File: config.mk
export PLATFORM = ihp-sg13g2
export DESIGN_NAME = pipe_ctrl_flat
export DESIGN_NICKNAME = d
export VERILOG_FILES = /design/src/rtl/pipe_ctrl_pkg.sv /design/src/rtl/pipe_ctrl_if.sv /design/src/rtl/pipe_ctrl_stall_counters.sv /design/src/rtl/pipe_ctrl.sv /design/src/flat_wrapper.sv
export SDC_FILE = /design/constraint.sdc
export NUM_CORES = 1
export LEC_CHECK = 0
export BUFFER_PORTS_ARGS = -buffer_cell sg13g2_buf_2
export CAP_MARGIN = 30
export CORE_MARGIN = 30
export CORE_UTILIZATION = 35
export CTS_BUF_LIST = sg13g2_buf_4
export DETAILED_ROUTE_END_ITERATION = 12
export PLACE_DENSITY = 0.62
export SLEW_MARGIN = 5
export SYNTH_ARGS = -nofsm -noshare
export SYNTH_HDL_FRONTEND = slang
export SYNTH_SLANG_ARGS = --single-unit
File: constraint.sdc
create_clock -name clk -period 6.45 [get_ports clk]
set_clock_uncertainty 0.2 [all_clocks]
set_input_delay 0.9675 -clock clk [delete_from_list [all_inputs] [get_ports clk]]
set_output_delay 0.9675 -clock clk [all_outputs]
set_load 0.02 [all_outputs]
File: src/rtl/pipe_ctrl_pkg.sv
// ----------------------------------------------------------------------------
// pipe_ctrl_pkg
// Shared definitions for the five-stage pipeline stall/flush controller:
//   - pipe_state_e : controller FSM states (RUN / PEND / FLUSH)
//   - PERF_*       : perf_sel encodings, also used as stall-cause indices
//   - STG_*        : stage indices for the stall/flush strobe vectors
// ----------------------------------------------------------------------------
package pipe_ctrl_pkg;

    typedef enum logic [1:0] {
        RUN   = 2'd0,
        PEND  = 2'd1,
        FLUSH = 2'd2
    } pipe_state_e;

    // Counter select values; a stall cause is identified by the same code.
    localparam logic [1:0] PERF_IF  = 2'd0;
    localparam logic [1:0] PERF_EX  = 2'd1;
    localparam logic [1:0] PERF_MEM = 2'd2;
    localparam logic [1:0] PERF_EXC = 2'd3;

    localparam int STG_IF  = 0;
    localparam int STG_ID  = 1;
    localparam int STG_EX  = 2;
    localparam int STG_MEM = 3;
    localparam int STG_WB  = 4;

endpackage

File: src/rtl/pipe_ctrl_if.sv
// ----------------------------------------------------------------------------
// pipe_ctrl_if
// Bundle between the pipeline and the stall/flush controller.
//   master : pipeline side, drives stall requests, exception request/target
//            and the perf counter select; receives stage strobes.
//   slave  : controller side (pipe_ctrl).
// Signals:
//   if_req_stall / ex_req_stall / mem_req_stall : per-stage stall requests
//   exc_req, exc_target                         : exception redirect request
//   stall_* / flush_*                           : per-stage hold / bubble
//   ex_hold                                     : downstream hold to mul/div
//   redirect_valid, redirect_pc                 : PC redirect
//   perf_sel, perf_data                         : stall counter readout
// ----------------------------------------------------------------------------
interface pipe_ctrl_if #(
    parameter int W_PERF = 32
);
    logic              if_req_stall;
    logic              ex_req_stall;
    logic              mem_req_stall;
    logic              exc_req;
    logic [31:0]       exc_target;
    logic [1:0]        perf_sel;

    logic              stall_if;
    logic              stall_id;
    logic              stall_ex;
    logic              stall_mem;
    logic              stall_wb;
    logic              flush_id;
    logic              flush_ex;
    logic              flush_mem;
    logic              flush_wb;
    logic              ex_hold;
    logic              redirect_valid;
    logic [31:0]       redirect_pc;
    logic [W_PERF-1:0] perf_data;

    modport master (
        output if_req_stall, ex_req_stall, mem_req_stall, exc_req, exc_target, perf_sel,
        input  stall_if, stall_id, stall_ex, stall_mem, stall_wb,
        input  flush_id, flush_ex, flush_mem, flush_wb,
        input  ex_hold, redirect_valid, redirect_pc, perf_data
    );

    modport slave (
        input  if_req_stall, ex_req_stall, mem_req_stall, exc_req, exc_target, perf_sel,
        output stall_if, stall_id, stall_ex, stall_mem, stall_wb,
        output flush_id, flush_ex, flush_mem, flush_wb,
        output ex_hold, redirect_valid, redirect_pc, perf_data
    );

endinterface

File: src/rtl/pipe_ctrl_stall_counters.sv
// ----------------------------------------------------------------------------
// pipe_ctrl_stall_counters
// Four wrapping stall-cycle counters (IF, EX, MEM, exception) with a
// combinational readout mux.
// Ports:
//   clk, rst      : clock, asynchronous active-high reset (clears counters)
//   inc_en_i      : a cause won this cycle
//   inc_sel_i     : which counter to bump (PERF_* encoding)
//   perf_sel_i    : readout select
//   perf_data_o   : selected counter value
// ----------------------------------------------------------------------------
module pipe_ctrl_stall_counters
    import pipe_ctrl_pkg::*;
#(
    parameter int W_PERF = 32
) (
    input  logic              clk,
    input  logic              rst,
    input  logic              inc_en_i,
    input  logic [1:0]        inc_sel_i,
    input  logic [1:0]        perf_sel_i,
    output logic [W_PERF-1:0] perf_data_o
);

    logic [W_PERF-1:0] cnt_q [4];

    // Only one cause is ever selected, so a single indexed increment suffices.
    always_ff @(posedge clk or posedge rst) begin
        if (rst) begin
            for (int i = 0; i < 4; i++) begin
                cnt_q[i] <= '0;
            end
        end else if (inc_en_i) begin
            cnt_q[inc_sel_i] <= cnt_q[inc_sel_i] + W_PERF'(1);
        end
    end

    assign perf_data_o = cnt_q[perf_sel_i];

endmodule

File: src/rtl/pipe_ctrl.sv
// ----------------------------------------------------------------------------
// pipe_ctrl
// Central stall/flush controller for the IF/ID/EX/MEM/WB pipeline.
// Ports:
//   clk, rst : pipeline clock, asynchronous active-high reset
//   bus      : pipe_ctrl_if.slave (stall requests, exception request,
//              stage strobes, redirect, perf readout)
// Stage strobes are combinational from the requests and the FSM state.
// An exception freezes IF..MEM and bubbles WB, waits (PEND) for any
// outstanding fetch, then spends one FLUSH cycle bubbling ID..WB while the
// PC loads the latched target.
// ----------------------------------------------------------------------------
module pipe_ctrl
    import pipe_ctrl_pkg::*;
#(
    parameter int W_PERF = 32
) (
    input  logic     clk,
    input  logic     rst,
    pipe_ctrl_if.slave bus
);

    pipe_state_e state_q;
    logic [31:0] redirect_pc_q;

    logic [STG_WB:STG_IF] stall;
    logic [STG_WB:STG_ID] flush;
    logic                 redirect_valid;
    logic                 cnt_inc;
    logic [1:0]           cnt_sel;

    // FSM and exception target latch.
    always_ff @(posedge clk or posedge rst) begin
        if (rst) begin
            state_q       <= RUN;
            redirect_pc_q <= '0;
        end else begin
            case (state_q)
                RUN: begin
                    if (bus.exc_req) begin
                        redirect_pc_q <= bus.exc_target;
                        state_q       <= bus.if_req_stall ? PEND : FLUSH;
                    end
                end
                PEND: begin
                    if (!bus.if_req_stall) begin
                        state_q <= FLUSH;
                    end
                end
                FLUSH:   state_q <= RUN;
                default: state_q <= RUN;
            endcase
        end
    end

    // Strobe decode. Everything is forced low while reset is asserted, since
    // the request inputs may still be active then.
    always_comb begin
        stall          = '0;
        flush          = '0;
        redirect_valid = 1'b0;
        cnt_inc        = 1'b0;
        cnt_sel        = PERF_IF;
        if (!rst) begin
            case (state_q)
                RUN: begin
                    if (bus.exc_req) begin
                        // Freeze IF..MEM and keep the excepting instruction from retiring.
                        stall[STG_MEM:STG_IF] = '1;
                        flush[STG_WB]         = 1'b1;
                        cnt_inc               = 1'b1;
                        cnt_sel               = PERF_EXC;
                    end else if (bus.mem_req_stall) begin
                        stall[STG_MEM:STG_IF] = '1;
                        flush[STG_WB]         = 1'b1;
                        cnt_inc               = 1'b1;
                        cnt_sel               = PERF_MEM;
                    end else if (bus.ex_req_stall) begin
                        stall[STG_EX:STG_IF]  = '1;
                        flush[STG_MEM]        = 1'b1;
                        cnt_inc               = 1'b1;
                        cnt_sel               = PERF_EX;
                    end else if (bus.if_req_stall) begin
                        stall[STG_IF]         = 1'b1;
                        flush[STG_ID]         = 1'b1;
                        cnt_inc               = 1'b1;
                        cnt_sel               = PERF_IF;
                    end
                end
                PEND: begin
                    stall[STG_MEM:STG_IF] = '1;
                    flush[STG_WB]         = 1'b1;
                    cnt_inc               = 1'b1;
                    cnt_sel               = PERF_EXC;
                end
                FLUSH: begin
                    flush          = '1;
                    redirect_valid = 1'b1;
                    cnt_inc        = 1'b1;
                    cnt_sel        = PERF_EXC;
                end
                default: begin
                    stall = '0;
                end
            endcase
        end
    end

    assign bus.stall_if       = stall[STG_IF];
    assign bus.stall_id       = stall[STG_ID];
    assign bus.stall_ex       = stall[STG_EX];
    assign bus.stall_mem      = stall[STG_MEM];
    assign bus.stall_wb       = stall[STG_WB];
    assign bus.flush_id       = flush[STG_ID];
    assign bus.flush_ex       = flush[STG_EX];
    assign bus.flush_mem      = flush[STG_MEM];
    assign bus.flush_wb       = flush[STG_WB];
    // Any MEM-level hold must also freeze the mul/div result in EX.
    assign bus.ex_hold        = stall[STG_MEM];
    assign bus.redirect_valid = redirect_valid;
    assign bus.redirect_pc    = redirect_pc_q;

    pipe_ctrl_stall_counters #(
        .W_PERF (W_PERF)
    ) u_stall_counters (
        .clk         (clk),
        .rst         (rst),
        .inc_en_i    (cnt_inc),
        .inc_sel_i   (cnt_sel),
        .perf_sel_i  (bus.perf_sel),
        .perf_data_o (bus.perf_data)
    );

endmodule

File: src/flat_wrapper.sv
// flat-port wrapper written by rule: the top's interface ports become plain ports
module pipe_ctrl_flat import pipe_ctrl_pkg::*;
#(
    parameter int W_PERF = 32
)
  (clk, rst, bus_if_req_stall, bus_ex_req_stall, bus_mem_req_stall, bus_exc_req, bus_exc_target, bus_perf_sel, bus_stall_if, bus_stall_id, bus_stall_ex, bus_stall_mem, bus_stall_wb, bus_flush_id, bus_flush_ex, bus_flush_mem, bus_flush_wb, bus_ex_hold, bus_redirect_valid, bus_redirect_pc, bus_perf_data);
  pipe_ctrl_if #(.W_PERF(W_PERF)) bus_i ();
  input  logic clk;
  input  logic rst;
  input wire logic [$bits(bus_i.if_req_stall)-1:0] bus_if_req_stall;
  input wire logic [$bits(bus_i.ex_req_stall)-1:0] bus_ex_req_stall;
  input wire logic [$bits(bus_i.mem_req_stall)-1:0] bus_mem_req_stall;
  input wire logic [$bits(bus_i.exc_req)-1:0] bus_exc_req;
  input wire logic [$bits(bus_i.exc_target)-1:0] bus_exc_target;
  input wire logic [$bits(bus_i.perf_sel)-1:0] bus_perf_sel;
  output wire logic [$bits(bus_i.stall_if)-1:0] bus_stall_if;
  output wire logic [$bits(bus_i.stall_id)-1:0] bus_stall_id;
  output wire logic [$bits(bus_i.stall_ex)-1:0] bus_stall_ex;
  output wire logic [$bits(bus_i.stall_mem)-1:0] bus_stall_mem;
  output wire logic [$bits(bus_i.stall_wb)-1:0] bus_stall_wb;
  output wire logic [$bits(bus_i.flush_id)-1:0] bus_flush_id;
  output wire logic [$bits(bus_i.flush_ex)-1:0] bus_flush_ex;
  output wire logic [$bits(bus_i.flush_mem)-1:0] bus_flush_mem;
  output wire logic [$bits(bus_i.flush_wb)-1:0] bus_flush_wb;
  output wire logic [$bits(bus_i.ex_hold)-1:0] bus_ex_hold;
  output wire logic [$bits(bus_i.redirect_valid)-1:0] bus_redirect_valid;
  output wire logic [$bits(bus_i.redirect_pc)-1:0] bus_redirect_pc;
  output wire logic [$bits(bus_i.perf_data)-1:0] bus_perf_data;
  assign bus_i.if_req_stall = bus_if_req_stall;
  assign bus_i.ex_req_stall = bus_ex_req_stall;
  assign bus_i.mem_req_stall = bus_mem_req_stall;
  assign bus_i.exc_req = bus_exc_req;
  assign bus_i.exc_target = bus_exc_target;
  assign bus_i.perf_sel = bus_perf_sel;
  assign bus_stall_if = bus_i.stall_if;
  assign bus_stall_id = bus_i.stall_id;
  assign bus_stall_ex = bus_i.stall_ex;
  assign bus_stall_mem = bus_i.stall_mem;
  assign bus_stall_wb = bus_i.stall_wb;
  assign bus_flush_id = bus_i.flush_id;
  assign bus_flush_ex = bus_i.flush_ex;
  assign bus_flush_mem = bus_i.flush_mem;
  assign bus_flush_wb = bus_i.flush_wb;
  assign bus_ex_hold = bus_i.ex_hold;
  assign bus_redirect_valid = bus_i.redirect_valid;
  assign bus_redirect_pc = bus_i.redirect_pc;
  assign bus_perf_data = bus_i.perf_data;
  pipe_ctrl #(.W_PERF(W_PERF)) u_core (.clk(clk), .rst(rst), .bus(bus_i));
endmodule
File: ihp-sg13g2_excerpts/config.mk
# From ihp-sg13g2/config.mk (excerpt)
# A value set with ?= is a default, which the design's own settings replace.
export DONT_USE_CELLS += \
sg13g2_lgcp_1 \
sg13g2_sighold \
sg13g2_slgcp_1 \
sg13g2_dfrbp_2
export IO_PLACER_V ?= Metal2
export IO_PLACER_H ?= Metal3
export MIN_ROUTING_LAYER    ?= Metal2
export MAX_ROUTING_LAYER    ?= Metal5
File: ihp-sg13g2_excerpts/tech.lef
# From ihp-sg13g2/lef/sg13g2_tech.lef (excerpt)
LAYER Metal1
  TYPE ROUTING ;
  DIRECTION HORIZONTAL ;
  PITCH 0.42 ;
  WIDTH 0.16 ;
END Metal1
LAYER Metal2
  TYPE ROUTING ;
  DIRECTION VERTICAL ;
  PITCH 0.48 ;
  WIDTH 0.20 ;
END Metal2
LAYER Metal3
  TYPE ROUTING ;
  DIRECTION HORIZONTAL ;
  PITCH 0.42 ;
  WIDTH 0.20 ;
END Metal3
LAYER Metal4
  TYPE ROUTING ;
  DIRECTION VERTICAL ;
  PITCH 0.48 ;
  WIDTH 0.20 ;
END Metal4
LAYER Metal5
  TYPE ROUTING ;
  DIRECTION HORIZONTAL ;
  PITCH 0.42 ;
  WIDTH 0.20 ;
END Metal5
# From ihp-sg13g2/lef/sg13g2_stdcell.lef (excerpt)
SITE CoreSite
  CLASS CORE ;
  SIZE 0.48 BY 3.78 ;
END CoreSite
File: ihp-sg13g2_excerpts/setRC.tcl
# From ihp-sg13g2/setRC.tcl (excerpt)
# kohm/um and pF/um, for estimates until the routed wires are extracted.
set_layer_rc -layer Metal2 -resistance 2.53519E-03 -capacitance 1.69121E-04
set_layer_rc -layer Metal3 -resistance 1.54329E-03 -capacitance 1.82832E-04
set_layer_rc -layer Metal4 -resistance 6.31424E-04 -capacitance 1.66454E-04
set_layer_rc -layer Metal5 -resistance 6.84051E-04 -capacitance 8.57431E-05
set_wire_rc -signal -resistance 2.07259E-03 -capacitance 1.73072E-04
set_wire_rc -clock -resistance 2.48603E-03 -capacitance 1.44812E-04
File: ihp-sg13g2_excerpts/cells.lib
/* An excerpt, not the whole library; the values are those that the flow read. It holds, for a
   selection of cell families, the type with the most total area after synthesis of run 1. It also
   covers part of the worst setup path after layout of run 1. Some of that path's arcs have their
   delay table, with only the index points near the path's slews and loads. Where several tables fit
   an arc's edges, the slowest sets its delay; tables that set no delay on this path are left out.
   Everything else is left out. */
/* ihp-sg13g2/lib/sg13g2_stdcell_typ_1p20V_25C.lib */
library (sg13g2_stdcell_typ_1p20V_25C) {
  delay_model : table_lookup;
  capacitive_load_unit (1,pf);
  leakage_power_unit : "1pW";
  time_unit : "1ns";
  voltage_unit : "1V";
  input_threshold_pct_fall : 50;
  input_threshold_pct_rise : 50;
  nom_temperature : 25;
  nom_voltage : 1.2;
  output_threshold_pct_fall : 50;
  output_threshold_pct_rise : 50;
  slew_lower_threshold_pct_fall : 20;
  slew_lower_threshold_pct_rise : 20;
  slew_upper_threshold_pct_fall : 80;
  slew_upper_threshold_pct_rise : 80;
  operating_conditions (sg13g2_stdcell_typ_1p20V_25C) {
    process : 1;
    temperature : 25;
    voltage : 1.2;
  }
  lu_table_template (TIMING_DELAY_7x7ds1) {
    variable_1 : input_net_transition;
    variable_2 : total_output_net_capacitance;
  }
  cell (sg13g2_a21oi_1) {
    area : 9.072;
    pin (Y) {
      direction : "output";
      function : "!((A1*A2)+B1)";
      timing () {
        related_pin : "B1";
        timing_sense : negative_unate;
        timing_type : combinational;
        when : "(A1 * !A2)";
        cell_rise (TIMING_DELAY_7x7ds1) {
          index_1 ("0.0966, 0.174");
          index_2 ("0.0234, 0.039, 0.0648");
          values ( \
            "0.213119, 0.303945, 0.453705", \
            "0.246723, 0.338496, 0.488213" \
          );
        }
      }
    }
    pin (A1) {
      direction : "input";
      capacitance : 0.00301392;
      rise_capacitance : 0.00298592;
      fall_capacitance : 0.00304192;
    }
    pin (A2) {
      direction : "input";
      capacitance : 0.00304949;
      rise_capacitance : 0.00309582;
      fall_capacitance : 0.00300316;
    }
    pin (B1) {
      direction : "input";
      capacitance : 0.00287829;
      rise_capacitance : 0.0029488;
      fall_capacitance : 0.00280779;
    }
  }
  cell (sg13g2_buf_1) {
    area : 7.2576;
    pin (X) {
      direction : "output";
      function : "A";
      timing () {
        related_pin : "A";
        timing_sense : positive_unate;
        timing_type : combinational;
        cell_rise (TIMING_DELAY_7x7ds1) {
          index_1 ("0.174, 0.3294");
          index_2 ("0.0234, 0.039, 0.0648, 0.108");
          values ( \
            "0.170779, 0.214343, 0.286279, 0.406452", \
            "0.202704, 0.246186, 0.317797, 0.437829" \
          );
        }
      }
    }
    pin (A) {
      direction : "input";
      capacitance : 0.00226339;
      rise_capacitance : 0.00229273;
      fall_capacitance : 0.00223405;
    }
  }
  cell (sg13g2_dfrbpq_1) {
    area : 48.9888;
    cell_leakage_power : 510.516;
    pin (Q) {
      direction : "output";
      function : "IQ";
    }
    pin (CLK) {
      direction : "input";
      capacitance : 0.00276968;
      rise_capacitance : 0.00296935;
      fall_capacitance : 0.00253673;
    }
    pin (D) {
      direction : "input";
      capacitance : 0.00141962;
      rise_capacitance : 0.00140953;
      fall_capacitance : 0.00142972;
    }
    pin (RESET_B) {
      direction : "input";
      capacitance : 0.00508666;
      rise_capacitance : 0.00509659;
      fall_capacitance : 0.00507838;
    }
    ff (IQ,IQN) {
      clear : "RESET_B'";
      clocked_on : "CLK";
      next_state : "D";
    }
  }
  cell (sg13g2_mux4_1) {
    area : 38.1024;
    cell_leakage_power : 464.975;
    pin (X) {
      direction : "output";
      function : "(A0*(!S0*!S1))+(A1*(S0*!S1))+(A2*(!S0*S1))+(A3*(S0*S1))";
    }
    pin (A0) {
      direction : "input";
      capacitance : 0.0027824;
      rise_capacitance : 0.00282588;
      fall_capacitance : 0.00273892;
    }
    pin (A1) {
      direction : "input";
      capacitance : 0.00275974;
      rise_capacitance : 0.00280055;
      fall_capacitance : 0.00271894;
    }
    pin (A2) {
      direction : "input";
      capacitance : 0.00278105;
      rise_capacitance : 0.0028228;
      fall_capacitance : 0.0027393;
    }
    pin (A3) {
      direction : "input";
      capacitance : 0.00284281;
      rise_capacitance : 0.00288339;
      fall_capacitance : 0.00280222;
    }
    pin (S0) {
      direction : "input";
      capacitance : 0.00824878;
      rise_capacitance : 0.00983066;
      fall_capacitance : 0.0066669;
    }
    pin (S1) {
      direction : "input";
      capacitance : 0.00501805;
      rise_capacitance : 0.0050733;
      fall_capacitance : 0.0049628;
    }
  }
  cell (sg13g2_nand2_1) {
    area : 7.2576;
    cell_leakage_power : 81.2456;
    pin (Y) {
      direction : "output";
      function : "!(A*B)";
    }
    pin (A) {
      direction : "input";
      capacitance : 0.00288593;
      rise_capacitance : 0.00292764;
      fall_capacitance : 0.00284422;
    }
    pin (B) {
      direction : "input";
      capacitance : 0.00297812;
      rise_capacitance : 0.00309603;
      fall_capacitance : 0.0028602;
    }
  }
  cell (sg13g2_nand4_1) {
    area : 10.8864;
    pin (Y) {
      direction : "output";
      function : "!(A*B*C*D)";
      timing () {
        related_pin : "A";
        timing_sense : negative_unate;
        timing_type : combinational;
        cell_fall (TIMING_DELAY_7x7ds1) {
          index_1 ("0.0186, 0.0966, 0.174, 0.3294");
          index_2 ("0.0234, 0.039, 0.0648");
          values ( \
            "0.23621, 0.358715, 0.560983", \
            "0.269501, 0.392465, 0.595222", \
            "0.302745, 0.426483, 0.629321", \
            "0.362824, 0.492718, 0.69756" \
          );
        }
      }
    }
    pin (A) {
      direction : "input";
      capacitance : 0.00287103;
      rise_capacitance : 0.00290247;
      fall_capacitance : 0.00283958;
    }
    pin (B) {
      direction : "input";
      capacitance : 0.00301034;
      rise_capacitance : 0.00310698;
      fall_capacitance : 0.00291369;
    }
    pin (C) {
      direction : "input";
      capacitance : 0.00302907;
      rise_capacitance : 0.00313842;
      fall_capacitance : 0.00291972;
    }
    pin (D) {
      direction : "input";
      capacitance : 0.00299934;
      rise_capacitance : 0.00312127;
      fall_capacitance : 0.00287742;
    }
  }
  cell (sg13g2_nor3_1) {
    area : 9.072;
    cell_leakage_power : 95.0841;
    pin (Y) {
      direction : "output";
      function : "!(A+B+C)";
    }
    pin (A) {
      direction : "input";
      capacitance : 0.00301098;
      rise_capacitance : 0.00297013;
      fall_capacitance : 0.00305182;
    }
    pin (B) {
      direction : "input";
      capacitance : 0.00302226;
      rise_capacitance : 0.00301265;
      fall_capacitance : 0.00303188;
    }
    pin (C) {
      direction : "input";
      capacitance : 0.00289876;
      rise_capacitance : 0.00297618;
      fall_capacitance : 0.00282134;
    }
  }
  cell (sg13g2_nor4_1) {
    area : 10.8864;
    pin (Y) {
      direction : "output";
      function : "!(A+B+C+D)";
      timing () {
        related_pin : "A";
        timing_sense : negative_unate;
        timing_type : combinational;
        cell_rise (TIMING_DELAY_7x7ds1) {
          index_1 ("0.0186, 0.0966");
          index_2 ("0.001, 0.0234");
          values ( \
            "0.11587, 0.382602", \
            "0.141161, 0.408673" \
          );
        }
      }
    }
    pin (A) {
      direction : "input";
      capacitance : 0.00298675;
      rise_capacitance : 0.0029524;
      fall_capacitance : 0.00302109;
    }
    pin (B) {
      direction : "input";
      capacitance : 0.003003;
      rise_capacitance : 0.00299387;
      fall_capacitance : 0.00301212;
    }
    pin (C) {
      direction : "input";
      capacitance : 0.00297233;
      rise_capacitance : 0.00298617;
      fall_capacitance : 0.00295848;
    }
    pin (D) {
      direction : "input";
      capacitance : 0.00283259;
      rise_capacitance : 0.00292446;
      fall_capacitance : 0.00274073;
    }
  }
  cell (sg13g2_o21ai_1) {
    area : 9.072;
    cell_leakage_power : 126.64;
    pin (Y) {
      direction : "output";
      function : "!((A1+A2)*B1)";
    }
    pin (A1) {
      direction : "input";
      capacitance : 0.00337155;
      rise_capacitance : 0.00346418;
      fall_capacitance : 0.00327892;
    }
    pin (A2) {
      direction : "input";
      capacitance : 0.0033406;
      rise_capacitance : 0.00352754;
      fall_capacitance : 0.00315366;
    }
    pin (B1) {
      direction : "input";
      capacitance : 0.00320963;
      rise_capacitance : 0.00329962;
      fall_capacitance : 0.00311964;
    }
  }
}
== After elaboration in Yosys (flattened, before gate mapping) ==
Cells that the tools add are included.
Operators by class
  mux-type cells: 43
  add/sub/neg operators: 1
  equality and inequality tests: 4
  bitwise gates (word level): 2
  magnitude comparators: 3
  reduce and logical (&&, ||, !) cells: 5
Operator list (count)
  32-bit 2-to-1 mux: 5
  32-bit binary-select mux with 2-bit select: 2
  128-bit bitwise mux: 1
  32-bit demux with 2-bit select: 1
  32-bit by 1-bit adder with 32-bit output, second input constant: 1
  1-bit 2-to-1 mux: 16
  2-bit 2-to-1 mux: 7
  4-bit 2-to-1 mux: 3
  1-bit one-hot mux with 2 select lines: 4
  2-bit one-hot mux with 2 select lines: 2
  4-bit one-hot mux with 2 select lines: 1
  3-bit >= comparator, second input constant: 2
  2-bit NOT with 3-bit output: 2
  2-bit != test, second input constant: 2
  2-bit AND reduction: 2
  3-bit by 1-bit < comparator with 1-bit output, second input constant: 1
  3-bit 2-to-1 mux: 1
  2-bit by 1-bit equality test with 1-bit output, second input constant: 1
  2-bit equality test, second input constant: 1
  2-bit zero test: 1
  2-bit OR reduction: 1
  1-bit logical AND: 1
Storage, ports and cells
  bits in registers: 162
  input port bits: 40

== Longest topological paths before layout ==
Gate-level depths: netlist of run 1.
  word-level depth: 11
  depth in mapped cells: 14
  gate-level depth less buffers: 8

== Cells and area by module ==
Synthesis of run 1 repeated with hierarchy kept, for this count alone.
Second synthesis, totals
  cell total of the unflattened synthesis: 698
  area, all modules: 14999.6 um^2
Modules (own cells, without submodules)
  pipe_ctrl_stall_counters: sequential area each 6270.6 um^2, cells each 595, area an instance 12374.2 um^2, times used 1
  pipe_ctrl: sequential area each 1665.6 um^2, cells each 103, area an instance 2625.4 um^2, times used 1

== Least setup slack after synthesis of run 1 ==
No wires, ideal clock.
  path kind: input to register
  start: in rst
  end: reg u_core.u_stall_counters.cnt_q[91] in the netlist's numbering
  library setup time: 0.121 ns
  data required time: 6.129 ns
  stages on the path: 13
  path slack: 1.155 ns
  arrival: 4.974 ns
  cell sequence: buf_2 inv_1 nand2_1 buf_2 o21ai_1 a22oi_1 nand3_1 buf_4 or4_1 buf_2 buf_4 nor4_1 or3_1
On the way
  longest elaborated chain between the ends: 7
  elaborated cells between the ends (all ways): 13
  classes of those cells: 1 x add/sub; 2 x order compare; 8 x mux; 1 x bitwise; 1 x reduce/logical
RTL lines
  start, declared: RTL line flat_wrapper.sv:9  | input logic rst;
  2-bit 2-to-1 mux: RTL line pipe_ctrl.sv:64  | if (!rst) begin
  2-bit NOT with 3-bit output (implied by the code): RTL line pipe_ctrl_stall_counters.sv:34  | cnt_q[inc_sel_i] <= cnt_q[inc_sel_i] + W_PERF'(1);
  32-bit binary-select mux with 2-bit select, or another cell as far along: RTL line pipe_ctrl_stall_counters.sv:34
  32-bit 2-to-1 mux (implied by the code) or 1-bit logical AND (tied branches): RTL line pipe_ctrl_stall_counters.sv:34
  32-bit 2-to-1 mux (implied by the code): RTL line pipe_ctrl_stall_counters.sv:34
  32-bit by 1-bit adder with 32-bit output or 32-bit demux with 2-bit select (tied branches): RTL line pipe_ctrl_stall_counters.sv:34
  128-bit bitwise mux: RTL line pipe_ctrl_stall_counters.sv:34
  end signal, assigned by index: RTL line pipe_ctrl_stall_counters.sv:34
  end, declared: RTL line pipe_ctrl_stall_counters.sv:25  | logic [W_PERF-1:0] cnt_q [4];
Several ways; a longest one is shown, not always the timed one. The select of a mux whose other input is x is not followed.
A chain may end at the register's enable or synchronous reset.

== Worst setup path in the final report of run 1 ==
  start: in rst
  end: reg u_core.u_stall_counters.cnt_q[90] in the netlist's numbering
Same word-level chain as after synthesis.

== The excerpt's cells in the synthesized netlist of run 1 ==
Instances and area
  dfrbpq_1: count 162, total area 7936.2 um^2
  mux4_1: count 39, total area 1486.0 um^2
  nand2_1: count 155, total area 1124.9 um^2
  o21ai_1: count 124, total area 1124.9 um^2
  nor3_1: count 54, total area 489.9 um^2
  buf_1: count 61, total area 442.7 um^2
  a21oi_1: count 36, total area 326.6 um^2
  nand4_1: count 19, total area 206.8 um^2
  nor4_1: count 7, total area 76.2 um^2
  other types (23): count 335, total area 3967.8 um^2
  all cells: count 992, total area 17182.0 um^2

== Cell delays on the worst setup path of the routed design of run 1 ==
Loads are pin plus wire capacitance. Wire resistance can move a delay away from a plain table lookup.
Launch
  path kind: input to register
  input arrival: 0.9675 ns
Arcs
  buf_2: timing arc A->X, edges fall->fall, input wire delay 0.0002 ns, input slew 0.0004 ns, fanout 3, load capacitance 0.0120 pF, cell delay 0.0673 ns, arrival at the output 1.0350 ns
  buf_1: timing arc A->X, edges fall->fall, input wire delay 0.0002 ns, input slew 0.0301 ns, fanout 8, load capacitance 0.0452 pF, cell delay 0.1606 ns, arrival at the output 1.1958 ns
  a21oi_1: timing arc B1->Y, edges fall->rise, input wire delay 0.0016 ns, input slew 0.1445 ns, fanout 6, load capacitance 0.0333 pF, cell delay 0.2915 ns, arrival at the output 1.4889 ns
  buf_1: timing arc A->X, edges rise->rise, input wire delay 0.0004 ns, input slew 0.2970 ns, fanout 8, load capacitance 0.0457 pF, cell delay 0.2574 ns, arrival at the output 1.7466 ns
  o21ai_1: timing arc B1->Y, edges rise->fall, input wire delay 0.0009 ns, input slew 0.1918 ns, fanout 1, load capacitance 0.0035 pF, cell delay 0.0796 ns, arrival at the output 1.8271 ns
  or3_1: timing arc A->X, edges fall->fall, input wire delay 0.0000 ns, input slew 0.0607 ns, fanout 2, load capacitance 0.0084 pF, cell delay 0.1722 ns, arrival at the output 1.9993 ns
  a22oi_1: timing arc B1->Y, edges fall->rise, input wire delay 0.0001 ns, input slew 0.0488 ns, fanout 2, load capacitance 0.0142 pF, cell delay 0.1479 ns, arrival at the output 2.1472 ns
  nand4_1: timing arc A->Y, edges rise->fall, input wire delay 0.0002 ns, input slew 0.1532 ns, fanout 7, load capacitance 0.0497 pF, cell delay 0.5009 ns, arrival at the output 2.6484 ns
  or4_1: timing arc C->X, edges fall->fall, input wire delay 0.0011 ns, input slew 0.5612 ns, fanout 8, load capacitance 0.0449 pF, cell delay 0.4365 ns, arrival at the output 3.0860 ns
  buf_1: timing arc A->X, edges fall->fall, input wire delay 0.0023 ns, input slew 0.1720 ns, fanout 5, load capacitance 0.0232 pF, cell delay 0.1623 ns, arrival at the output 3.2505 ns
  buf_1: timing arc A->X, edges fall->fall, input wire delay 0.0004 ns, input slew 0.0801 ns, fanout 8, load capacitance 0.0313 pF, cell delay 0.1524 ns, arrival at the output 3.4032 ns
  buf_1: timing arc A->X, edges fall->fall, input wire delay 0.0004 ns, input slew 0.1028 ns, fanout 7, load capacitance 0.0274 pF, cell delay 0.1525 ns, arrival at the output 3.5560 ns
  nor4_1: timing arc A->Y, edges fall->rise, input wire delay 0.0004 ns, input slew 0.0911 ns, fanout 1, load capacitance 0.0032 pF, cell delay 0.1657 ns, arrival at the output 3.7222 ns
  or3_1: timing arc B->X, edges rise->rise, input wire delay 0.0000 ns, input slew 0.1329 ns, fanout 1, load capacitance 0.0017 pF, cell delay 0.1151 ns, arrival at the output 3.8373 ns
At the end point
  arrival: 3.8373 ns
  data required time: 6.5336 ns
  path slack: 2.6962 ns

==> out/summary.md, run 1 <==
The worst-case headroom to the max-slew limit came out at 72.2%. After the first detailed-routing iteration, the DRC count stood at 399. For the worst setup path, the data arrival time is 3.84 ns.

During I/O placement, the number of pins put on the boundary was 115. The total area inside the core boundary comes to 0.0485 mm2. Setup repair after global routing left no endpoint under its margin. The run gives 0 as the number of instances resized during post-cts repair. The path class of the tightest hold or removal check is reg -> reg. The count of buffers added on input and output ports is 113.

The run gives 0.266 GHz as the fmax. The worst register-to-register path ends at u_core.u_stall_counters.cnt_q[90]$_DFFE_PP0P_. The run gives 0 as the well tap count. The average routed wire per standard cell is 33.5 um. The final critical delay including setup and external delays is 3.75 ns, and the site row count is 58. The commonest non-fill, non-tap cell in the layout was sg13g2_dfrbpq_1. The final routed wirelength across all metal layers came out at 39.6 mm. Clock-pin slew was measured on the worst setup and hold paths at 0.04 ns. In this run the mean area of a mapped cell was 17.3 um2. The run gives 46.2% as the register area share after synthesis. The first detailed-routing pass ran for 6 iterations. Once the floorplan was initialized, standard cells occupied 35.4% of the core. STA classifies the critical path startpoint as an input port. IR analysis of the VDD net gives a maximum drop of 2.41 mV. Counting cells, the worst reg-to-reg path comes to 13.

For the initial antenna violation count, the log shows 0. The area overhead of the layout relative to synthesis was 10.3%. The number of max-slew violations in the final report was 0.

Worst-skew pair later-pin latency: 0.40 ns. Of all cell types, the one taking the most synthesized area is sg13g2_dfrbpq_1. The most numerous cell type found on the critical path is sg13g2_buf_1. Slew at the pin closest to its max-slew limit: 0.697 ns.

The full die area was 0.0793 mm2; the power per unit of standard cell area was 161 mW/mm2. The detail route stage leaves a number of antenna-violating nets equal to 0. The die boundary height came out at 282 um. The critical path goes through buf_2 -> buf_1 -> a21oi_1 -> buf_1 -> o21ai_1 -> or3_1 -> a22oi_1 -> nand4_1 -> or4_1 -> buf_1 -> buf_1 -> buf_1 -> nor4_1 -> or3_1. The worst hold path begins at u_core.u_stall_counters.cnt_q[31]$_DFFE_PP0P_.

In this run the clock root is driven by a sg13g2_buf_4. The standby leakage power is 1930 nW. The number of hold buffers added after CTS was 0.

The worst setup slack for register-to-register paths is 3.00 ns. In the routed design, unresolved DRC markers number 0. The via count of the first global-routing pass was 8403. Fill cell instance count of the final layout: 3043. Max-fanout violation count: 1. Entering global routing, the biggest net connects 17 pins. The floorplan step set the die width to 282 um. The most used flip-flop cell after synthesis is sg13g2_dfrbpq_1. The H-tree generated during clock tree synthesis spans 5 levels. In this run the worst path has a maximum fanout of 8. The routed layout has 8084 vias. The run gives 1 as the yosys synthesis warning count. The run finished, with violations left.

The tools report the unique cell type count in the Yosys netlist as 32. The number of setup buffers added after CTS is 0. In this run the cell area of the synthesized design comes to 0.0172 mm2. The type of element capturing the critical path is a register. The number of hold violations in the final report was 0. In this run the critical register-to-register path is launched from u_core.state_q[0]$_DFFE_PP0P_. The number of cells on the worst hold path came out at 1.

For the total of max-cap violations, the log shows 0. The number of nets produced by synthesis is 1032, and the sum of negative setup slack is 0 ns. The run gives 39.1% as the fraction of the core area covered by cells at the end of the flow. The post-route fraction of the period consumed by the critical path came out at 58.2%. The antenna diode count is 0. For this run, the post-layout net count is 1223. The deepest clock path buffer count was 3; the total of flip-flops plus latches after synthesis was 162. At the end of routability-driven placement, the weighted congestion stood at 0.513.

The longest individual stage delay on the worst path was 0.50 ns. Critical path class: in -> reg. Leaving out fill and tap cells, the most frequent cells in the layout are sg13g2_dfrbpq_1, sg13g2_nand2_1, sg13g2_buf_1. The instance count of the mapped netlist is 992. The final reports fail on fanout limit. For the count of endpoints failing setup in the final report, the log shows 0. The number of clock buffers added by TritonCTS is 49. The first global-routing pass estimated 60.6 mm of wire. Across every metal layer, demand over resource in global routing totals 6.47%. After synthesis, the largest area contributor takes up 46.2% of total cell area. The clock sink count is 162. TritonCTS built the clock tree. On the critical path, the stage with the largest delay is an instance of sg13g2_nand4_1. For this run the aggregate overflow at the end of global routing stands at 0.

By area the synthesized netlist is led by sg13g2_dfrbpq_1, sg13g2_mux4_1, sg13g2_nand2_1. The destination of the worst hold path was u_core.u_stall_counters.cnt_q[31]$_DFFE_PP0P_. Critical path data required time: 6.53 ns. The share of layout cells above drive strength 1 was 14.5%. After legalization and detailed placement, the total HPWL measured 30.9 mm.

Dividing the detail-routed via count by the number of cells gives 6.83.
[cell families after synthesis]
family                 Yosys count  share of synthesized area [%]
flip-flops                     162                           46.2
AO/OA/AOI/OAI                  185                           10.2
other                            1                         0.0422
buffers and inverters          108                           5.53
AND/OR/NAND/NOR                428                           22.9
multiplexers                    72                           12.1
XOR/XNOR                        36                           3.04
[layout make-up]
cell class	count	area, um2	share of cell area [%]
flip-flops and latches	162	7940	41.9
clock buffers	49	711	3.75
clock inverters	2	10.9	0.0575
inverters	7	38.1	0.201
multi-input cells	721	8290	43.7
repair buffers	241	1950	10.3
tie cells	1	7.26	0.0383
[critical path: cells and delay by family]
kind | cells | cell delay (ns)
buffers and inverters | 6 | 0.95
AND/OR/NAND/NOR | 5 | 1.40
AO/OA/AOI/OAI | 3 | 0.52
[cell usage after synthesis, drive strengths merged, types with 17 or more instances]
library cell	count
a21oi	36
or4	17
xnor2	19
nand3	52
and2	23
nand4	19
buf	101
mux2	33
nor3	55
mux4	39
xor2	17
nand2	155
o21ai	124
dfrbpq	162
nor2b	33
[where the power goes]
part	switching (mW)	internal [mW]
Clock	0.253	0.278
Sequential	0.150	1.71
Combinational	0.375	0.284
Total	0.778	2.27
[through the flow]
stage	power, mW	instance area (um2)	worst slack (ns)	std cells	hold slack [ns]
final	3.05	18900	2.70	1183	0.0782
after global routing	3.20	18900	2.50	1183	0.0856
after CTS	3.08	18900	2.74	1183	0.0798
after detailed placement	2.55	18200	2.31	1132	0.0693
after global placement	2.54	18200	2.43	1132	0.0658
after floorplan	2.29	17200	1.15	992	0.0555
[worst max-delay path by stage]
stage / slack [ns] / start / to
global route: 2.50 / rst / u_core.u_stall_counters.cnt_q[90]$_DFFE_PP0P_
global placement: 2.43 / rst / u_core.u_stall_counters.cnt_q[90]$_DFFE_PP0P_
floorplan: 1.15 / rst / u_core.u_stall_counters.cnt_q[91]$_DFFE_PP0P_
CTS: 2.74 / bus_perf_sel[0] / bus_perf_data[9]
detailed placement: 2.31 / rst / u_core.u_stall_counters.cnt_q[90]$_DFFE_PP0P_
finish: 2.70 / rst / u_core.u_stall_counters.cnt_q[90]$_DFFE_PP0P_
[sequential cells by signal (all words and copies together), names as in the netlist]
signal / cells
u_core.bus.redirect_pc: 32
u_core.state_q: 2
u_core.u_stall_counters.cnt_q: 128
[routing by layer]
layer	vias up	global-route usage [%]	routed length, um
Metal1	4047	-	-
Metal2	3825	15.9	20800
Metal3	212	10.4	17600
Metal4	0	0.0908	1190
Metal5	-	0	0
No activity file was read; power rests on OpenSTA's default activity.
==> run 2: changes to the inputs <==
--- a/config.mk
+++ b/config.mk
@@ -11,7 +11,7 @@
 export CORE_UTILIZATION = 35
 export CTS_BUF_LIST = sg13g2_buf_4
 export DETAILED_ROUTE_END_ITERATION = 12
-export PLACE_DENSITY = 0.62
+export PLACE_DENSITY = 0.64
 export SLEW_MARGIN = 5
 export SYNTH_ARGS = -nofsm -noshare
 export SYNTH_HDL_FRONTEND = slang
==> constraint.sdc (replaced) <==
create_clock -name clk -period 3.2 [get_ports clk]
set_clock_uncertainty 0.2 [all_clocks]
set_input_delay 0.48 -clock clk [delete_from_list [all_inputs] [get_ports clk]]
set_output_delay 0.48 -clock clk [all_outputs]
set_load 0.02 [all_outputs]
==> run 2 against run 1 <==
The flow still finishes with violations (fanout limit). Total power grew 100%. Count of clock-buffer cells in the layout is the same. Via count grew 2.1%. Wire length grew 2.9%. Global-route usage grew 0.18 points. Non-clock buffer count grew 30. Utilization grew 0.64 points. Sequential cell count is the same. Die area is the same. Largest power group unchanged.
==> out/summary.md, run 2 (same netlist as run 1, synthesis figures left out) <==
The power per unit of standard cell area is 322 mW/mm2 (+100%). The mean number of vias per cell is 6.81 (-0.41%). The count of port buffers added during placement is 113 (unchanged). Among all stages on the critical path, the largest delay is contributed by sg13g2_nor4_2. Register bank with the most flops: u_core.u_stall_counters.cnt_q.

The longest individual stage delay on the worst path came out at 0.30 ns (-0.20 ns). Starting density of the core: 35.4% (unchanged). The run gives 0 (unchanged) as the antenna diode count. Initial antenna violation count: 0 (unchanged). The logs give 1.60 mW (+110%) for the switching power summed over all nets and 49 (unchanged) for the TritonCTS buffer count. The flip-flop count of the largest register after layout is 128 (unchanged).

Setup repair after global routing left no endpoint under its margin. For the worst-case headroom to the max-slew limit, the log shows 84.2% (+12 points). The routed length on Metal4 came out at 979 um (-18%). The die boundary height is 282 um (unchanged), and the HPWL after detailed placement is 32.0 mm (+3.5%). The slew at the pin closest to its max-slew limit came out at 0.397 ns (-0.300 ns). DRC violation count after routing: 0 (unchanged). The category of cells accounting for the largest share of critical-path delay was simple AND/OR/NAND/NOR gates.

The run finished, with violations left. The critical path class was reg -> reg. Site row count: 58 (unchanged).

The sequential cell fraction of total power is 60.7% (-0.3 points), and the arrival time of data at the critical path endpoint is 2.87 ns (-0.97 ns). The fraction of power spent switching nets was 25.9% (+0.39 points). The run gives 1910 nW (-1.1%) as the standby leakage power. For the count of endpoints failing setup in the final report, the log shows 0 (unchanged). The pin count of the biggest net entering global routing is 17 (unchanged), and the clock sink count is 162 (unchanged). The post-route fraction of the period consumed by the critical path is 87.3%.

Clock root buffer master: sg13g2_buf_4. The number of placed instances, taps included came out at 1161 (+2.6%). The final non-filler cell total was 1213 (+2.5%). The routability-driven placement congestion ratio came out at 0.503 (-1.9%). The final antenna-violating net count was 0 (unchanged); the worst IR drop on VDD was 4.07 mV (+69%).

The run gives 5 (unchanged) as the H-tree depth. The total number of vias was 8255 (+2.1%); the clock group share of total power was 17.3% (-0.2 points). For the total of max-cap violations, the log shows 0 (unchanged). The tools report the total global routing track utilization as 6.65% (+0.18 points).

The run gives 3 (unchanged) as the deepest clock path buffer count. Via count of the first global-routing pass: 8528 (+1.5%). The tools report the max-fanout violation count as 1 (unchanged). Traced cell by cell, the critical path runs through buf_1 -> nand2_1 -> nand2_1 -> buf_2 -> o21ai_1 -> a22oi_1 -> nand3_1 -> buf_1 -> nor4_2 -> buf_1 -> a21oi_1 -> or3_1. Subtracting the final worst setup slack from the clock period gives 2.79 ns. The count of pins on the block boundary was 115 (unchanged). The logs give 434 (+8.8%) for the number of DRC markers in iteration 0 and 61.8 mm (+1.9%) for the wire length of the first global-routing pass.

The run gives 1253 (+2.5%) as the final net count. Dominant cell type by count on the critical path: sg13g2_buf_1. The cell-internal power was 4.60 mW (+100%).

For the full die area, the log shows 0.0793 mm2 (unchanged). Type of element capturing the critical path: a register. The relative contribution of combinational cells to total power is 22.0% (+0.4 points), and the area overhead of the layout relative to synthesis is 12.1%. The clock transition at the registers of the reported paths was 0.04 ns (about the same). The number of setup buffers added after CTS is 0 (unchanged), and the combined buffer and inverter count along the critical path is 4 (-2).

The number of hold violations in the final report was 0 (unchanged). For the fmax, the log shows 0.358 GHz. Leftover overflow at the end of global routing: 0 (unchanged). TritonCTS built the clock tree. The logs give 0 (unchanged) for the well tap count and 0 ns (unchanged) for the sum of negative setup slack.

The final routed wirelength across all metal layers is 40.8 mm (+2.9%), and the Metal3 wire length is 17.6 mm (about the same). Detailed-router iteration count before antenna repair: 5 (-1). The die outline width works out to 282 um (unchanged). Top layer used by detailed routing: Metal5. Area of the core region: 0.0485 mm2 (unchanged). The average routed wire per standard cell is 33.6 um (+0.36%). Kind of path behind the tightest hold check: reg -> reg. The final reports fail on fanout limit.

Largest driver fanout on the critical path: 8 (unchanged). The type of origin of the critical path was a register. In the layout the commonest cells are sg13g2_dfrbpq_1, sg13g2_nand2_1, sg13g2_buf_1. The critical path data required time is 3.28 ns (-3.25 ns), and the share of layout cells above drive strength 1 is 15.9% (+1.4 points). Leaving out fill and tap cells, the most frequent cell in the layout is sg13g2_dfrbpq_1.

The number of instances resized during post-cts repair was 0 (unchanged). For the number of max-slew violations in the final report, the log shows 0 (unchanged). The routed length on Metal2 was 22.2 mm (+6.5%); the worst-skew pair later-pin latency was 0.39 ns (about the same).
==> run 2: cell count changes in the layout (fill, tap and decap cells not counted), moves of 2 or more <==
cell	before	now
sg13g2_buf_1	128	137
sg13g2_buf_2	113	129
sg13g2_buf_4	49	51
sg13g2_buf_8	0	2
==> run 2: final cells by class <==
cell class / instances / area [um2]
flip-flops and latches: 162 / 7940
tie cells: 1 / 7.26
repair buffers: 271 / 2260
clock inverters: 2 / 10.9
multi-input cells: 721 / 8290
fillers: 3054 / 29300
inverters: 7 / 43.5
clock buffers: 49 / 711
==> run 2: power by group through the flow <==
stage                     Combinational, mW  Sequential [mW]  Clock [mW]
final                                  1.36             3.77        1.07
after global routing                   1.50             3.81        1.17
after CTS                              1.38             3.77        1.09
after detailed placement               1.37             3.80           0
after global placement                 1.36             3.80           0
after floorplan                       0.901             3.70           0
==> run 2: layer usage <==
metal	vias up	global-route usage, %
Metal5	-	0
Metal4	2	0.0214
Metal3	173	10.3
Metal2	3958	17.0
Metal1	4122	-
==> run 2: what timing repair did <==
item                                   4_1_cts  5_1_grt
hold buffers                                 1        0
endpoints found under the hold margin        1        0
setup endpoints to repair                    0        0
==> run 2: path summary, 6_finish.rpt <==
path	startpoint	end	slack, ns	depth (start not counted)
max reg2reg	u_core.state_q[1]$_DFFE_PP0P_	u_core.u_stall_counters.cnt_q[90]$_DFFE_PP0P_	0.41	12
min reg2reg	u_core.u_stall_counters.cnt_q[127]$_DFFE_PP0P_	u_core.u_stall_counters.cnt_q[127]$_DFFE_PP0P_	0.08	1
min	u_core.u_stall_counters.cnt_q[127]$_DFFE_PP0P_	u_core.u_stall_counters.cnt_q[127]$_DFFE_PP0P_	0.08	1
max in group asynchronous	rst	u_core.u_stall_counters.cnt_q[50]$_DFFE_PP0P_	1.29	7
max	u_core.state_q[1]$_DFFE_PP0P_	u_core.u_stall_counters.cnt_q[90]$_DFFE_PP0P_	0.41	12
min in group asynchronous	rst	u_core.state_q[0]$_DFFE_PP0P_	0.39	3
==> run 2: through the flow <==
| step | instance area, um2 | utilization [%] | worst slack, ns | hold WS, ns | power [mW] |
|---|---|---|---|---|---|
| after CTS | 19300 | 39.7 | 0.425 | 0.0411 | 6.24 |
| after global routing | 19300 | 39.7 | 0.181 | 0.00952 | 6.49 |
| after detailed placement | 18500 | 38.2 | 0.240 | 0.0703 | 5.17 |
| final | 19300 | 39.7 | 0.406 | 0.0772 | 6.20 |
| after floorplan | 17200 | - | 0.347 | 0.0555 | 4.60 |
| after global placement | 18500 | 38.2 | 0.318 | 0.0672 | 5.16 |
==> run 3: changes to the inputs <==
--- a/config.mk
+++ b/config.mk
@@ -5,13 +5,14 @@
 export SDC_FILE = /design/constraint.sdc
 export NUM_CORES = 1
 export LEC_CHECK = 0
+export ABC_AREA = 1
 export BUFFER_PORTS_ARGS = -buffer_cell sg13g2_buf_2
 export CAP_MARGIN = 30
 export CORE_MARGIN = 30
 export CORE_UTILIZATION = 35
 export CTS_BUF_LIST = sg13g2_buf_4
 export DETAILED_ROUTE_END_ITERATION = 12
-export PLACE_DENSITY = 0.64
+export PLACE_DENSITY = 0.63
 export SLEW_MARGIN = 5
 export SYNTH_ARGS = -nofsm -noshare
 export SYNTH_HDL_FRONTEND = slang
==> constraint.sdc (replaced) <==
create_clock -name clk -period 3.55 [get_ports clk]
set_clock_uncertainty 0.2 [all_clocks]
set_input_delay 0.355 -clock clk [delete_from_list [all_inputs] [get_ports clk]]
set_output_delay 0.355 -clock clk [all_outputs]
set_load 0.02 [all_outputs]
==> run 3 against run 2 <==
The run still ends with fanout limit unresolved. Clock power shrank 9%. Total power is 4.9% lower. First-iteration DRC count fell by 20%. Combinational power down 4%. Global-route usage is 0.42 points lower. Sequential cell count is the same. Critical path type unchanged. Register-to-register slack got worse by 0.12 ns. Setup slack got worse by 0.12 ns. Critical endpoint is now u_core.u_stall_counters.cnt_q[127]$_DFFE_PP0P_. Final area is 6.8% lower. Sequential power is 4% lower. Final cell count increased by 1.2%.
==> out/summary.md, run 3 <==
The register area share after synthesis was 52.6% (+6.4 points); the total of max-cap violations was 0 (unchanged). The run gives 115 (unchanged) as the count of pins on the block boundary. The run gives 25.8 mm (-19%) as the HPWL after detailed placement. For the final routed wirelength across all metal layers, the log shows 34.1 mm (-16%). The run gives 0.306 GHz (-14%) as the fmax.

The area of the core region came out at 0.0423 mm2 (-13%). The routability-driven placement congestion ratio was 0.485 (-3.7%). The count of port buffers added during placement came out at 113 (unchanged). Traced cell by cell, the critical path runs through nor2_2 -> nand2_2 -> nand2_2 -> nand2_2 -> nor2_2 -> buf_2 -> nand2_2 -> nand2_1 -> nor2_1 -> nor2_2 -> nand4_1 -> nor3_2 -> nand4_1 -> nor3_2 -> nand4_1 -> nor3_2 -> nand4_1 -> nor3_2 -> nand3_1 -> buf_4 -> nor3_2 -> nand3_1 -> nand3_1 -> nand2_1. The clock root buffer master is sg13g2_buf_4.

The wire length of the first global-routing pass came out at 52.6 mm (-15%). Combined buffer and inverter count along the critical path: 2 (-2). The die boundary height was 268 um (-4.9%); the average routed wire per standard cell was 27.8 um (-17%). The DRC violation count after routing is 0 (unchanged), and the total number of vias is 7565 (-8.4%).

For this run, the leading register cell type out of synthesis is sg13g2_dfrbpq_1. The checks that failed: fanout limit. The flip-flop count of the largest register after layout came out at 128 (unchanged).

By instance count, the cell type seen most on the critical path is sg13g2_nor3_2. The pin count of the biggest net entering global routing came out at 17 (unchanged). The post-route fraction of the period consumed by the critical path is 92.0% (+4.7 points). The type of origin of the critical path is a register.

For the initial antenna violation count, the log shows 0 (unchanged). For the TritonCTS buffer count, the log shows 49 (unchanged). The commonest cells after synthesis are sg13g2_a21oi_1, sg13g2_dfrbpq_1, sg13g2_nand2_1. For the unique cell type count in the Yosys netlist, the log shows 30 (-6.3%). The run gives 953 (-3.9%) as the instance count of the mapped netlist. Leaving out fill and tap cells, the most frequent cells in the layout are sg13g2_a21oi_1, sg13g2_dfrbpq_1, sg13g2_nand2_1.

Leading area contributor after synthesis: sg13g2_dfrbpq_1. The final critical delay including setup and external delays is 3.27 ns (+0.473 ns). The register bank with the most flops is u_core.u_stall_counters.cnt_q. The die outline width came out at 268 um (-4.9%). The worst setup path is captured at a register.

The largest driver fanout on the critical path was 6 (-2). The tools report the number of DRC markers in iteration 0 as 346 (-20%). The via count of the first global-routing pass was 7638 (-10%); the share of layout cells above drive strength 1 was 16.5% (+0.62 points). The tools report the fraction of the core area covered by cells at the end of the flow as 42.4% (+2.7 points). The power consumption is 5.90 mW (-4.9%), and the worst-case headroom to the max-slew limit is 86.9% (+2.7 points). Compared with the post-synthesis result, the final layout area differs by 18.9%. The worst-skew pair later-pin latency came out at 0.39 ns (about the same). Among all cell types in the netlist, the one instantiated most often is sg13g2_a21oi_1. The clock sink count is 162 (unchanged). TritonCTS built the clock tree. Yosys synthesis warning count: 1 (unchanged). The logs give 1620 nW (-16%) for the standby leakage power and 0 (unchanged) for the well tap count. For the H-tree depth, the log shows 5 (unchanged). The slew at the pin closest to its max-slew limit works out to 0.330 ns (-0.0673 ns). The kind of path behind the tightest hold check is in -> reg. Clock transition at the registers of the reported paths: 0.04 ns (about the same). The slowest stage of the critical path belongs to the cell sg13g2_dfrbpq_2. The critical path data required time was 3.62 ns (+0.34 ns). The final net count was 1268 (+1.2%); the full die area was 0.0716 mm2 (-9.6%). The longest individual stage delay on the worst path came out at 0.20 ns (-0.10 ns). The tools report the leftover overflow at the end of global routing as 0 (unchanged).

The flow ran to the end, but the final reports show violations. Detailed-router iteration count before antenna repair: 5 (unchanged). After synthesis, the cell types taking the most area are sg13g2_dfrbpq_1, sg13g2_a21oi_1, sg13g2_nand2_1. The tools report the number of max-slew violations in the final report as 0 (unchanged). The antenna diode count was 0 (unchanged); the power per unit of standard cell area was 329 mW/mm2 (+2.0%). The post-placement cell area is 0.0165 mm2 (-11%), and the minimum setup slack in the final design is 0.283 ns (-0.123 ns). Critical path class: reg -> reg. The mean number of vias per cell is 6.16 (-9.5%). Setup repair after global routing could not meet its margin everywhere.

The run gives 54 (-6.9%) as the site row count. The arrival time of data at the critical path endpoint was 3.34 ns (+0.47 ns); the max-fanout violation count was 1 (unchanged). The count of endpoints failing setup in the final report is 0 (unchanged). The tools report the final antenna-violating net count as 0 (unchanged).

Number of nets produced by synthesis: 993 (-3.8%). The tools report the number of hold violations in the final report as 0 (unchanged). Category of cells accounting for the largest share of critical-path delay: simple AND/OR/NAND/NOR gates.

The cell area after layout came out at 0.0179 mm2 (-6.8%). The mean post-synth cell area is 15.8 um2 (-8.6%). The total of flip-flops plus latches after synthesis came out at 162 (unchanged). The tools report the synthesized cell area as 0.0151 mm2 (-12%). The commonest non-fill, non-tap cell in the layout was sg13g2_a21oi_1. The total global routing track utilization was 6.23% (-0.42 points). The starting density of the core is 35.7% (+0.24 points), and the pre-CTS worst setup slack is -0.108 ns (-0.348 ns).

The worst IR drop on VDD is 7.15 mV (+76%). The area share of the largest cell type after synthesis was 52.6% (+6.4 points). The deepest clock path buffer count was 3 (unchanged).
-- run 3: metal layers --
layer | GRT usage (%) | wire length, um | up-vias
Metal5 | 0 | 0 | -
Metal2 | 16.6 | 19400 | 3518
Metal1 | - | - | 3915
Metal4 | 0.0179 | 850 | 0
Metal3 | 9.13 | 13800 | 132
-- run 3: cell families after synthesis --
kind of cell	synth area share, %
AO/OA/AOI/OAI	16.9
XOR/XNOR	1.92
buffers and inverters	5.28
flip-flops	52.6
multiplexers	3.97
other	0.0481
AND/OR/NAND/NOR	19.3
-- run 3: stage by stage --
step           TNS (ns)  hold slack [ns]  cells
3_3_place_gp     -0.606           0.0859   1125
4_1_cts               0           0.0224   1209
3_5_place_dp      -1.34           0.0861   1125
2_1_floorplan         0           0.0661    953
6_report              0           0.0520   1228
5_1_grt          -0.419          0.00277   1228
-- run 3: worst paths after layout --
| check | start | end | slack [ns] | depth (start not counted) |
|---|---|---|---|---|
| worst min-delay path | bus_exc_req | u_core.state_q[0]$_DFFE_PP0P_ | 0.05 | 3 |
| worst max register to register | u_core.state_q[0]$_DFFE_PP0P_ | u_core.u_stall_counters.cnt_q[127]$_DFFE_PP0P_ | 0.28 | 24 |
| max in group asynchronous | rst | u_core.u_stall_counters.cnt_q[79]$_DFFE_PP0P_ | 2.21 | 5 |
| worst min register to register | u_core.u_stall_counters.cnt_q[32]$_DFFE_PP0P_ | u_core.u_stall_counters.cnt_q[32]$_DFFE_PP0P_ | 0.10 | 1 |
| worst max-delay path | u_core.state_q[0]$_DFFE_PP0P_ | u_core.u_stall_counters.cnt_q[127]$_DFFE_PP0P_ | 0.28 | 24 |
| min in group asynchronous | rst | u_core.state_q[0]$_DFFE_PP0P_ | 0.13 | 2 |
-- run 3: what timing repair did --
action / CTS / global route
setup endpoints to repair: 0 / 28
resized for setup: 0 / 8
hold buffers: 33 / 0
setup buffers: 0 / 19
endpoints found under the hold margin: 34 / 0
-- run 3: area by class of cell --
type | count | area, um2
inverters | 44 | 259
flip-flops and latches | 162 | 7940
fillers | 2609 | 24400
clock buffers | 49 | 711
repair buffers | 293 | 2660
clock inverters | 2 | 10.9
multi-input cells | 677 | 6360
tie cells | 1 | 7.26
-- run 3: power breakdown --
part	internal, mW	total [mW]	switching [mW]
combinational	0.551	1.31	0.755
clock	0.506	0.969	0.462
sequential	3.30	3.62	0.321
-- run 3: worst register-to-register path: stages, from the launching register on --
cell             delay, ns
sg13g2_dfrbpq_2       0.20
sg13g2_nor2_2         0.13
sg13g2_nand2_2        0.09
sg13g2_nand2_2        0.05
sg13g2_nand2_2        0.10
sg13g2_nor2_2         0.09
sg13g2_buf_2          0.10
sg13g2_nand2_2        0.04
sg13g2_nand2_1        0.04
sg13g2_nor2_1         0.07
sg13g2_nor2_2         0.12
sg13g2_nand4_1        0.18
sg13g2_nor3_2         0.15
sg13g2_nand4_1        0.19
sg13g2_nor3_2         0.12
sg13g2_nand4_1        0.19
sg13g2_nor3_2         0.13
sg13g2_nand4_1        0.20
sg13g2_nor3_2         0.16
sg13g2_nand3_1        0.11
sg13g2_buf_4          0.11
sg13g2_nor3_2         0.11
sg13g2_nand3_1        0.18
sg13g2_nand3_1        0.08
sg13g2_nand2_1        0.05
